**src/rtl/shift_req_arbiter.sv**
```systemverilog
// shift_req_arbiter: shares one fixed-latency shift datapath between NUM_REQ
// requesters. Round-robin grant, a single operation in flight, results
// returned on one response channel tagged with the requester id, and a
// running count of completed operations.
module shift_req_arbiter #(
  parameter int NUM_REQ   = 4,
  parameter int DATA_W    = 32,
  parameter int ID_W      = 2,
  parameter int SHIFT_LAT = 1
) (
  input  logic                      clk,
  input  logic                      resetN,
  input  logic [NUM_REQ-1:0]        reqValid,
  input  logic [NUM_REQ*DATA_W-1:0] reqData,
  output logic [NUM_REQ-1:0]        reqReady,
  output logic [DATA_W-1:0]         shOperand,
  output logic                      shStart,
  input  logic [DATA_W-1:0]         shResult,
  output logic                      respValid,
  output logic [ID_W-1:0]           respId,
  output logic [DATA_W-1:0]         respData,
  input  logic                      respReady,
  output logic [31:0]               opCount
);

  typedef enum logic [1:0] {
    IDLE  = 2'd0,
    ISSUE = 2'd1,
    WAIT  = 2'd2,
    RESP  = 2'd3
  } state_t;

  state_t            state;
  state_t            state_nxt;
  logic [ID_W-1:0]   rr_ptr;
  logic [ID_W-1:0]   cur_id;
  logic [ID_W-1:0]   grant_id;
  logic              grant_any;
  logic [ID_W:0]     idx;
  logic [DATA_W-1:0] gnt_data;
  logic [2:0]        lat_cnt;
  logic              accept;
  logic              capture;

  // Round-robin search: first valid requester at or after rr_ptr, wrapping.
  always_comb begin
    grant_any = 1'b0;
    grant_id  = '0;
    idx       = '0;
    for (int k = 0; k < NUM_REQ; k++) begin
      idx = {1'b0, rr_ptr} + (ID_W+1)'(k);
      if (idx >= (ID_W+1)'(NUM_REQ)) idx = idx - (ID_W+1)'(NUM_REQ);
      if (!grant_any && reqValid[idx[ID_W-1:0]]) begin
        grant_any = 1'b1;
        grant_id  = idx[ID_W-1:0];
      end
    end
  end

  // Operand of the winning requester.
  always_comb begin
    gnt_data = '0;
    for (int k = 0; k < NUM_REQ; k++) begin
      if (grant_id == ID_W'(k)) gnt_data = reqData[k*DATA_W +: DATA_W];
    end
  end

  // A grant is only honoured while idle and out of reset; the counter hitting
  // one in WAIT marks the cycle in which shResult is valid.
  assign accept  = (state == IDLE) && grant_any && resetN;
  assign capture = (state == WAIT) && (lat_cnt == 3'd1);

  // State register.
  always_ff @(posedge clk) begin
    if (!resetN) state <= IDLE;
    else         state <= state_nxt;
  end

  // Next-state logic: IDLE -> ISSUE -> WAIT -> RESP -> IDLE.
  always_comb begin
    state_nxt = state;
    case (state)
      IDLE:    if (accept) state_nxt = ISSUE;
      ISSUE:   state_nxt = WAIT;
      WAIT:    if (capture) state_nxt = RESP;
      RESP:    if (respReady) state_nxt = IDLE;
      default: state_nxt = IDLE;
    endcase
  end

  // Outputs decoded from state; the grant is gated by reset so no requester
  // believes it was accepted on an edge that the reset discards.
  always_comb begin
    reqReady  = '0;
    shStart   = 1'b0;
    respValid = 1'b0;
    case (state)
      IDLE:    if (resetN && grant_any) reqReady[grant_id] = 1'b1;
      ISSUE:   shStart = 1'b1;
      RESP:    respValid = 1'b1;
      default: ;
    endcase
  end

  // Latch the accepted operand/id and advance the round-robin pointer.
  always_ff @(posedge clk) begin
    if (!resetN) begin
      shOperand <= '0;
      cur_id    <= '0;
      rr_ptr    <= '0;
    end else if (accept) begin
      shOperand <= gnt_data;
      cur_id    <= grant_id;
      rr_ptr    <= (grant_id == ID_W'(NUM_REQ-1)) ? '0 : grant_id + 1'b1;
    end
  end

  // Latency counter: loaded while the start pulse is out, counted down in WAIT.
  always_ff @(posedge clk) begin
    if (!resetN)               lat_cnt <= '0;
    else if (state == ISSUE)   lat_cnt <= 3'(SHIFT_LAT);
    else if (state == WAIT)    lat_cnt <= lat_cnt - 3'd1;
  end

  // Response holding register; stays put until the next capture.
  always_ff @(posedge clk) begin
    if (!resetN) begin
      respData <= '0;
      respId   <= '0;
    end else if (capture) begin
      respData <= shResult;
      respId   <= cur_id;
    end
  end

  // Completed-operation counter, free-running wrap.
  always_ff @(posedge clk) begin
    if (!resetN)                           opCount <= '0;
    else if ((state == RESP) && respReady) opCount <= opCount + 32'd1;
  end

endmodule
```
**config.mk**
```make
export PLATFORM = asap7
export DESIGN_NAME = shift_req_arbiter
export DESIGN_NICKNAME = d
export VERILOG_FILES = /design/src/rtl/shift_req_arbiter.sv
export SDC_FILE = /design/constraint.sdc
export NUM_CORES = 1
export LEC_CHECK = 0
export BUFFER_PORTS_ARGS = -buffer_cell BUFx2_ASAP7_75t_R
export CAP_MARGIN = 5
export CORE_MARGIN = 0.75
export CORE_UTILIZATION = 30
export CORNER = WC
export DETAILED_ROUTE_END_ITERATION = 10
export SYNTH_ARGS = -nofsm -noshare
export SYNTH_HDL_FRONTEND = slang
export SYNTH_SLANG_ARGS = --single-unit
```
**constraint.sdc**
```tcl
# times in ps, capacitances in fF
create_clock -name clk -period 570 [get_ports clk]
set_input_delay 142.5 -clock clk [delete_from_list [all_inputs] [get_ports clk]]
set_output_delay 142.5 -clock clk [all_outputs]
set_load 2 [all_outputs]
```
==> flow_summary.json, run 1 <==
{
  "outcome": "complete, no violations",
  "fin_skew_ps": 8.62,
  "drc": 0,
  "slew_headroom_pct": 37.1,
  "cts_buffers": 9,
  "io_buffers": 270,
  "critPathLaunchType": "flop",
  "coreArea_um2": 303,
  "slowest_delay_ps": 105,
  "powerDensity_nw_per_um2": 4020,
  "fill_cells": 1515,
  "maxCapViolations": 0,
  "fin_crit_sh_pct": 98.2,
  "drtAntennaViolNets": 0,
  "fmax_mhz": 1790,
  "holdWs_ps": 96.2,
  "cts.clk_slew.worst_paths_ps": 55,
  "grt_max_degree": 77,
  "min_from": "reqData[18]",
  "syn-num-nets": 911,
  "seq_area_um2": 31.2,
  "holdPathEnd": "shOperand[18]",
  "vias": 7571,
  "holdPathStages": 3,
  "setup_viol": 0,
  "synth.avg_cell_area_um2": 0.125,
  "crit_path_max_fanout": 4,
  "grt_pass1_wl_um": 3570,
  "layout_commonest_cell": "BUFx2",
  "mostFrequentLayoutCells": "282 x BUFx2, 111 x INVx1, 107 x DFFHQNx1",
  "grt_overflow_total": 0,
  "clkSinkCount": 107,
  "drt_iter0_drc": 136,
  "post_drt_wl_per_cell_um": 2.20,
  "totalWireLength_um": 2380,
  "cp_cell_sequence": "AND3x1 -> AO221x2 -> OR3x1 -> AND2x2 -> BUFx6f",
  "clk_path_buf_depth": 2,
  "postCtsHoldBufs": 0,
  "hold_path_class": "primary input to flop",
  "endpoint_kind": "output pin",
  "gr-usage-all-layers_pct": 7.55,
  "clock_latency_ps": 102,
  "cp_slowest_cell": "DFFHQNx1",
  "chipWidth_um": 19.1,
  "synthDistinctLibCells": 25,
  "p_leak_nw": 1490,
  "antennaDiodeCount": 0,
  "worst_pin_slew_ps": 201,
  "dpl.cell_count": 1064,
  "die_h_um": 19.1,
  "yosys_warnings": 1,
  "r2r-end": "opCount[18]",
  "peakVddDrop_v": 0.00108,
  "finalMaxSlewViolations": 0,
  "routed_via_density": 6.99,
  "critical_path_class": "flop to output pin",
  "worst-endpoint-arrival_ps": 417,
  "rows": 64,
  "io_pins": 271,
  "reg2reg_depth": 5,
  "fin_nets": 1117,
  "cp.required_ps": 428,
  "postSynthCellCount": 744,
  "drive_above_1_share_pct": 59.3,
  "die_area_um2": 365,
  "dp.final_hpwl_um": 1730,
  "finalHoldViolations": 0,
  "reg2reg_slack_ps": 87,
  "multi_input_area_um2": 48.8,
  "start_util_pct": 30.6,
  "grt_setup_unrepaired": "yes",
  "cts_tree": "built",
  "period_minus_slack_ps": 560,
  "syn_area_um2": 92.9,
  "cts_max_level": 3,
  "ys_ff_latch": 107,
  "grt_pass1_vias": 7023,
  "timing.rr.start": "opCount[6]",
  "final_cells": 1083,
  "gp_congestion": 0.560,
  "cts_root_buf": "BUFx4",
  "syn_to_final_growth_pct": 22.1,
  "seq_area_frac_synth_pct": 33.6,
  "drtPass1Iterations": 4
}
==> area by class of cell <==
cell class                      instances  area share [%]
Multi-Input combinational cell        421            43.0
Sequential cell                       107            27.5
Timing Repair Buffer                  299            19.7
Inverter                              112            4.33
Tap cell                              128            3.29
Clock inverter                          6            1.18
Clock buffer                           10           0.990
==> registers in the layout, summed over array words and instances (netlist names) <==
register,count
cur_id,2
lat_cnt,3
opCount,32
respData,32
respId,2
rr_ptr,2
shOperand,32
state,2
==> logic make-up (layout without fill, tap and decap cells) <==
logic type / Yosys count / in the layout / synth area share [%]
compound gates: 259 / 259 / 35.5
buf+inv: 216 / 427 / 13.9
simple gates: 146 / 146 / 14.2
flops: 107 / 107 / 33.6
xor+xnor: 16 / 16 / 2.81
==> Yosys cell counts <==
cell      count  area [um^2]
INVx1       112         4.90
OR5x1         9         1.05
OR2x2        37         3.24
OAI21x1      10         1.17
OA211x2     103         12.0
AND2x2       22         1.92
XNOR2x2      12         1.92
AO221x1      33         4.81
AO21x1       37         3.24
OA31x2       32         7.00
OR3x1        22         1.92
OR4x1        11         1.12
BUFx3         5        0.437
NAND2x1      17         1.49
AND4x1        3        0.306
AOI221x1      2        0.408
XOR2x2        1        0.160
DFFHQNx1    107         31.2
XNOR2x1       3        0.525
BUFx2        94         6.85
NOR2x1        1       0.0875
AND3x1       24         2.10
BUFx6f        5        0.729
OA21x2       41         4.18
AO32x1        1        0.117
==> metal layers <==
metal | global-route usage, % | vias up | routed length (um)
M7 | 0 | - | 0
M6 | 0 | 0 | 0
M5 | 2.74 | 0 | 134
M4 | 3.94 | 137 | 296
M3 | 13.3 | 469 | 1000
M2 | 17.3 | 3971 | 950
M1 | - | 2994 | -
==> worst max path at each step <==
stage | from | endpoint | depth (start not counted)
finish | rr_ptr[0] | reqReady[1] | 5
global route | rr_ptr[0] | reqReady[1] | 5
CTS | rr_ptr[0] | reqReady[1] | 5
detailed placement | reqValid[3] | reqReady[1] | 6
global placement | reqValid[2] | shOperand[4] | 8
floorplan | reqValid[2] | reqReady[1] | 7
==> power breakdown <==
part | total (mW) | leakage, nW | internal, mW | switching [mW]
registers | 0.206 | 281 | 0.200 | 0.00522
clock network | 0.105 | 33.5 | 0.0361 | 0.0687
logic | 0.145 | 1180 | 0.0755 | 0.0684
==> worst max-delay path: cells and delay by family, from the launching register on <==
family	cells	cell delay, ps
buffers and inverters	1	26
AND/OR/NAND/NOR	3	129
flip-flops	1	105
AO/OA/AOI/OAI	1	55
==> through the flow <==
step | setup TNS [ps] | setup WS (ps) | total power, mW | utilization [%] | area [um^2]
6_report | 0 | 10.1 | 0.455 | 37.4 | 113
5_1_grt | -14.7 | -6.91 | 0.472 | 37.4 | 113
4_1_cts | 0 | 2.21 | 0.460 | 37.3 | 113
3_5_place_dp | 0 | 27.8 | 0.357 | 36.5 | 111
3_3_place_gp | 0 | 27.9 | 0.358 | 36.5 | 111
2_1_floorplan | 0 | 0.0753 | 0.320 | - | 92.9
==> timing repair <==
item                       CTS  global route
pin swaps                    0             3
setup buffers                2             1
gates resized for setup      0             5
setup endpoints to repair    4             4
(Power assumes the default switching activity.)
==> run 2: changes to the inputs <==
Settings changed: BUFFER_PORTS_ARGS -buffer_cell BUFx2_ASAP7_75t_R to -buffer_cell BUFx4_ASAP7_75t_R.
==> run 2 against run 1 <==
Against the previous run: sequential share of layout area decreased by 1.9 points; flip-flop and latch count did not move; power is 4.8% higher; critical path depth did not move; non-clock buffer count up 3; global-route usage is 0.26 points higher; core utilization increased by 2.8 points; critical endpoint unchanged; register-to-register slack got worse by 38 ps; worst setup slack worse by 5.1 ps.
==> flow_summary.json, run 2 (synthesized netlist as in run 1, its figures left out) <==
{
  "seq_area_um2": 31.2,
  "grt_overflow_total": 0,
  "holdPathEnd": "opCount[1]",
  "fin_crit_sh_pct": 99.1,
  "timing.rr.start": "rr_ptr[1]",
  "totalWireLength_um": 2430,
  "die_h_um": 19.1,
  "gr-usage-all-layers_pct": 7.82,
  "crit_path_max_fanout": 4,
  "holdPathStages": 2,
  "io_pins": 271,
  "chipWidth_um": 19.1,
  "grt_pass1_wl_um": 3640,
  "min_from": "opCount[0]",
  "design_area_um2": 122,
  "drtAntennaViolNets": 0,
  "vias": 7590,
  "clk_path_buf_depth": 2,
  "holdWs_ps": 102,
  "mostFrequentLayoutCells": "275 x BUFx4, 110 x INVx1, 107 x DFFHQNx1",
  "pre_cts_slack_ps": 11.2,
  "rows": 64,
  "cts_max_level": 3,
  "multi_input_area_um2": 48.8,
  "comb_power_share_pct": 34.5,
  "fmax_mhz": 1770,
  "fin_skew_ps": 9.40,
  "critPathLaunchType": "flop",
  "endpoint_kind": "output pin",
  "routed_via_density": 6.99,
  "slew_headroom_pct": 8.49,
  "cts_tree": "built",
  "syn_to_final_growth_pct": 31.3,
  "drtPass1Iterations": 4,
  "internal-power_mw": 0.327,
  "seqPwrFrac_pct": 43.1,
  "grt_max_degree": 77,
  "powerDensity_nw_per_um2": 3910,
  "final_util_pct": 40.2,
  "final_cells": 1086,
  "cts.clk_slew.worst_paths_ps": 57,
  "p_clk_share_pct": 22.4,
  "grt_pass1_vias": 7094,
  "period_minus_slack_ps": 565,
  "antennaDiodeCount": 0,
  "critical_path_class": "flop to output pin",
  "finalMaxSlewViolations": 0,
  "top_regs": "opCount x32, respData x32, shOperand x32",
  "sw_frac_of_total_pct": 31.1,
  "fin_nets": 1120,
  "layout_commonest_cell": "BUFx4",
  "p_switching_mw": 0.149,
  "outcome": "complete, no violations",
  "power_mw": 0.477,
  "dp.final_hpwl_um": 1750,
  "drt_iter0_drc": 266,
  "coreArea_um2": 303,
  "setup_viol": 0,
  "placed_cell_area_um2": 118,
  "worst-endpoint-arrival_ps": 423,
  "fill_cells": 1484,
  "dpl.cell_count": 1062,
  "cp.required_ps": 428,
  "reg2reg_slack_ps": 49,
  "grt_setup_unrepaired": "yes",
  "hold_path_class": "flop to flop",
  "drive_above_1_share_pct": 59.5,
  "worst_pin_slew_ps": 293,
  "r2r-end": "shOperand[9]",
  "p_leak_nw": 1790,
  "peakVddDrop_v": 0.00120,
  "layout_setup_ws_ps": 4.99,
  "cts_buffers": 9,
  "start_util_pct": 30.6,
  "cts_root_buf": "BUFx4",
  "post_drt_wl_per_cell_um": 2.24,
  "reg2reg_depth": 8,
  "gp_congestion": 0.567,
  "die_area_um2": 365,
  "maxCapViolations": 0,
  "clock_latency_ps": 106,
  "drc": 0,
  "io_buffers": 270,
  "fin_tns_setup_ps": 0,
  "clkSinkCount": 107,
  "finalHoldViolations": 0
}
==> run 2: layout make-up <==
cell class / instances / area share, %
clock buffers: 9 / 0.753
clock inverters: 7 / 1.61
inverters: 112 / 4.04
multi-input cells: 421 / 40.0
flip-flops and latches: 107 / 25.6
well taps: 128 / 3.06
repair buffers: 302 / 24.9
==> run 2: how the worst max path moves through the flow <==
stage,start,endpoint,slack [ps],depth (start not counted)
2_1_floorplan,reqValid[2],reqReady[1],0.08,7
3_3_place_gp,reqValid[2],reqReady[1],13,7
3_5_place_dp,reqValid[3],reqReady[1],11,6
4_1_cts,rr_ptr[0],reqReady[2],0.4,6
5_1_grt,rr_ptr[0],reqReady[2],-12,6
6_report,rr_ptr[1],reqReady[1],5,5
==> run 2: worst max-delay path: stages, from the launching register on <==
cell	delay (ps)
DFFHQNx1	111
AND3x1	35
AO221x2	56
OR3x1	54
AND2x2	38
BUFx6f	26
==> run 2: metal layers <==
layer	track usage, %	vias up	routed length (um)
M2	17.9	3922	968
M3	13.6	519	1000
M5	3.43	0	158
M4	3.72	148	302
M7	0	-	0
M6	0	0	0
M1	-	3001	-
==> run 2: repair_timing <==
item	CTS	global route
gates resized for setup	3	7
setup buffers	6	2
hold buffers	0	0
setup endpoints to repair	4	4
pin swaps	4	5
==> run 2: power groups by stage <==
| stage | clock, mW | sequential, mW | combinational [mW] |
|---|---|---|---|
| 5_1_grt | 0.115 | 0.207 | 0.172 |
| 3_5_place_dp | 0 | 0.214 | 0.161 |
| 3_3_place_gp | 0 | 0.214 | 0.161 |
| 6_report | 0.107 | 0.206 | 0.165 |
| 2_1_floorplan | 0 | 0.213 | 0.106 |
| 4_1_cts | 0.110 | 0.206 | 0.164 |
==> run 3: changes to the inputs <==
==> constraint.sdc (replaced) <==
# times in ps, capacitances in fF
create_clock -name clk -period 570 [get_ports clk]
set_input_delay 142.5 -clock clk [delete_from_list [all_inputs] [get_ports clk]]
set_output_delay 142.5 -clock clk [all_outputs]
set_load 5 [all_outputs]
==> run 3 against run 2 <==
Against the previous run: the flow now finishes with violations (negative setup slack); worst setup slack lost 14 ps; cell count grew 0.28%; routed wire length grew 0.21%; first-iteration DRC count shrank 24%; critical path depth is the same; combinational power grew 11%; clock-buffer cell count grew 1; via count grew 1.1%; critical path type unchanged; critical endpoint is now reqReady[0]; largest cell class unchanged.
==> flow_summary.json, run 3 (synthesized netlist as in run 1, its figures left out) <==
{
  "design_area_um2": 122,
  "fin_skew_ps": 9.74,
  "cp.required_ps": 428,
  "chipWidth_um": 19.1,
  "setup_viol": 4,
  "fin_nets": 1123,
  "worst-endpoint-arrival_ps": 436,
  "maxCapViolations": 0,
  "coreArea_um2": 303,
  "fin_crit_sh_pct": 102,
  "p_leak_nw": 1810,
  "cp_slowest_cell": "DFFHQNx1",
  "cts_buffers": 9,
  "vias": 7675,
  "slowest_delay_ps": 106,
  "drt_iter0_drc": 202,
  "drc": 0,
  "finalHoldViolations": 0,
  "fill_cells": 1478,
  "period_minus_slack_ps": 579,
  "path_buf_inv": 1,
  "post_drt_wl_per_cell_um": 2.24,
  "pre_cts_slack_ps": 3.51,
  "drive_above_1_share_pct": 59.6,
  "totalWireLength_um": 2440,
  "final_cells": 1089,
  "layout_commonest_cell": "BUFx4",
  "syn_to_final_growth_pct": 31.7,
  "gr-usage-all-layers_pct": 7.81,
  "peakVddDrop_v": 0.00101,
  "slew_headroom_pct": 17.9,
  "cts_tree": "built",
  "grt_overflow_total": 0,
  "die_area_um2": 365,
  "final_util_pct": 40.3,
  "crit_path_max_fanout": 4,
  "finalMaxSlewViolations": 0,
  "io_buffers": 270,
  "grt_pass1_vias": 7088,
  "clk_path_buf_depth": 2,
  "drtAntennaViolNets": 0,
  "clock_latency_ps": 103,
  "rows": 64,
  "hold_path_class": "flop to flop",
  "placed_cell_area_um2": 119,
  "crit_family": "simple AND/OR/NAND/NOR gates",
  "dp.final_hpwl_um": 1780,
  "cts.clk_slew.worst_paths_ps": 57,
  "grt_pass1_wl_um": 3650,
  "holdWs_ps": 104,
  "cts_root_buf": "BUFx4",
  "top_regs": "opCount x32, respData x32, shOperand x32",
  "die_h_um": 19.1,
  "clkSinkCount": 107,
  "layout_setup_ws_ps": -8.67,
  "outcome": "complete, but fails checks",
  "critPathLaunchType": "flop",
  "mostFrequentLayoutCells": "277 x BUFx4, 111 x INVx1, 107 x DFFHQNx1",
  "endpoint_kind": "output pin",
  "gp_congestion": 0.561,
  "powerDensity_nw_per_um2": 4010,
  "fmax_mhz": 1730,
  "cp_cell_sequence": "AND3x1 -> AO221x2 -> OR3x1 -> AND3x4 -> BUFx6f",
  "drtPass1Iterations": 5,
  "critical_path_class": "flop to output pin",
  "violations": "negative setup slack",
  "grt_max_degree": 76,
  "worst_pin_slew_ps": 263,
  "routed_via_density": 7.05,
  "dpl.cell_count": 1069,
  "antennaDiodeCount": 0,
  "reg2reg_slack_ps": 70,
  "grt_setup_unrepaired": "yes",
  "start_util_pct": 30.6,
  "io_pins": 271,
  "cts_max_level": 3
}
[run 3: cell types whose count changed in the layout (fill, tap and decap cells not counted), moves of 2 or more]
cell	previous run	this run
BUFx2	20	18
CKINVDCx6p67	1	3
AND2x2	22	20
AND2x4	0	2
BUFx4	275	277
BUFx5	2	5
[run 3: final timing paths]
path,end,depth (start not counted),startpoint
max,reqReady[0],5,rr_ptr[1]
min,opCount[2],2,opCount[2]
max reg2reg,opCount[14],6,opCount[3]
min reg2reg,opCount[2],2,opCount[2]
[run 3: metrics by stage]
step / power [mW] / TNS, ps
6_report: 0.490 / -22.9
5_1_grt: 0.507 / -96.5
4_1_cts: 0.494 / -35.6
3_5_place_dp: 0.395 / 0
3_3_place_gp: 0.395 / 0
2_1_floorplan: 0.338 / 0
[run 3: what timing repair did]
item | CTS | global route
setup buffers | 3 | 1
gates resized for setup | 7 | 0
pin swaps | 4 | 4
hold endpoints to repair | 0 | 0
hold buffers | 0 | 0
setup endpoints to repair | 4 | 4
[run 3: final cells by class]
| type | instances | area (um^2) | share of cell area [%] |
|---|---|---|---|
| Sequential cell | 107 | 31.2 | 25.5 |
| Clock buffer | 10 | 1.04 | 0.846 |
| Inverter | 112 | 4.91 | 4.02 |
| Tap cell | 128 | 3.73 | 3.05 |
| Timing Repair Buffer | 305 | 30.8 | 25.2 |
| Clock inverter | 6 | 1.60 | 1.31 |
| Multi-Input combinational cell | 421 | 49.0 | 40.1 |
[run 3: routing by layer]
| layer | wire length (um) | GRT usage, % | vias up |
|---|---|---|---|
| M5 | 188 | 3.84 | 0 |
| M4 | 292 | 3.74 | 159 |
| M1 | - | - | 3006 |
| M3 | 1020 | 13.5 | 506 |
| M6 | 0 | 0 | 0 |
| M2 | 934 | 17.6 | 4004 |
| M7 | 0 | 0 | - |
[run 3: worst reg2reg max path, stage delays in order (launching register included)]
cell	delay [ps]
DFFHQNx1	111
OR3x1	54
OR4x1	119
BUFx2	68
OR4x1	68
NAND2x1	20
AND3x1	38
[run 3: report_power, final]
part	switching [mW]	internal (mW)	leakage, nW
combinational	0.0864	0.0948	1490
clock	0.0688	0.0330	30.9
sequential	0.00527	0.200	281
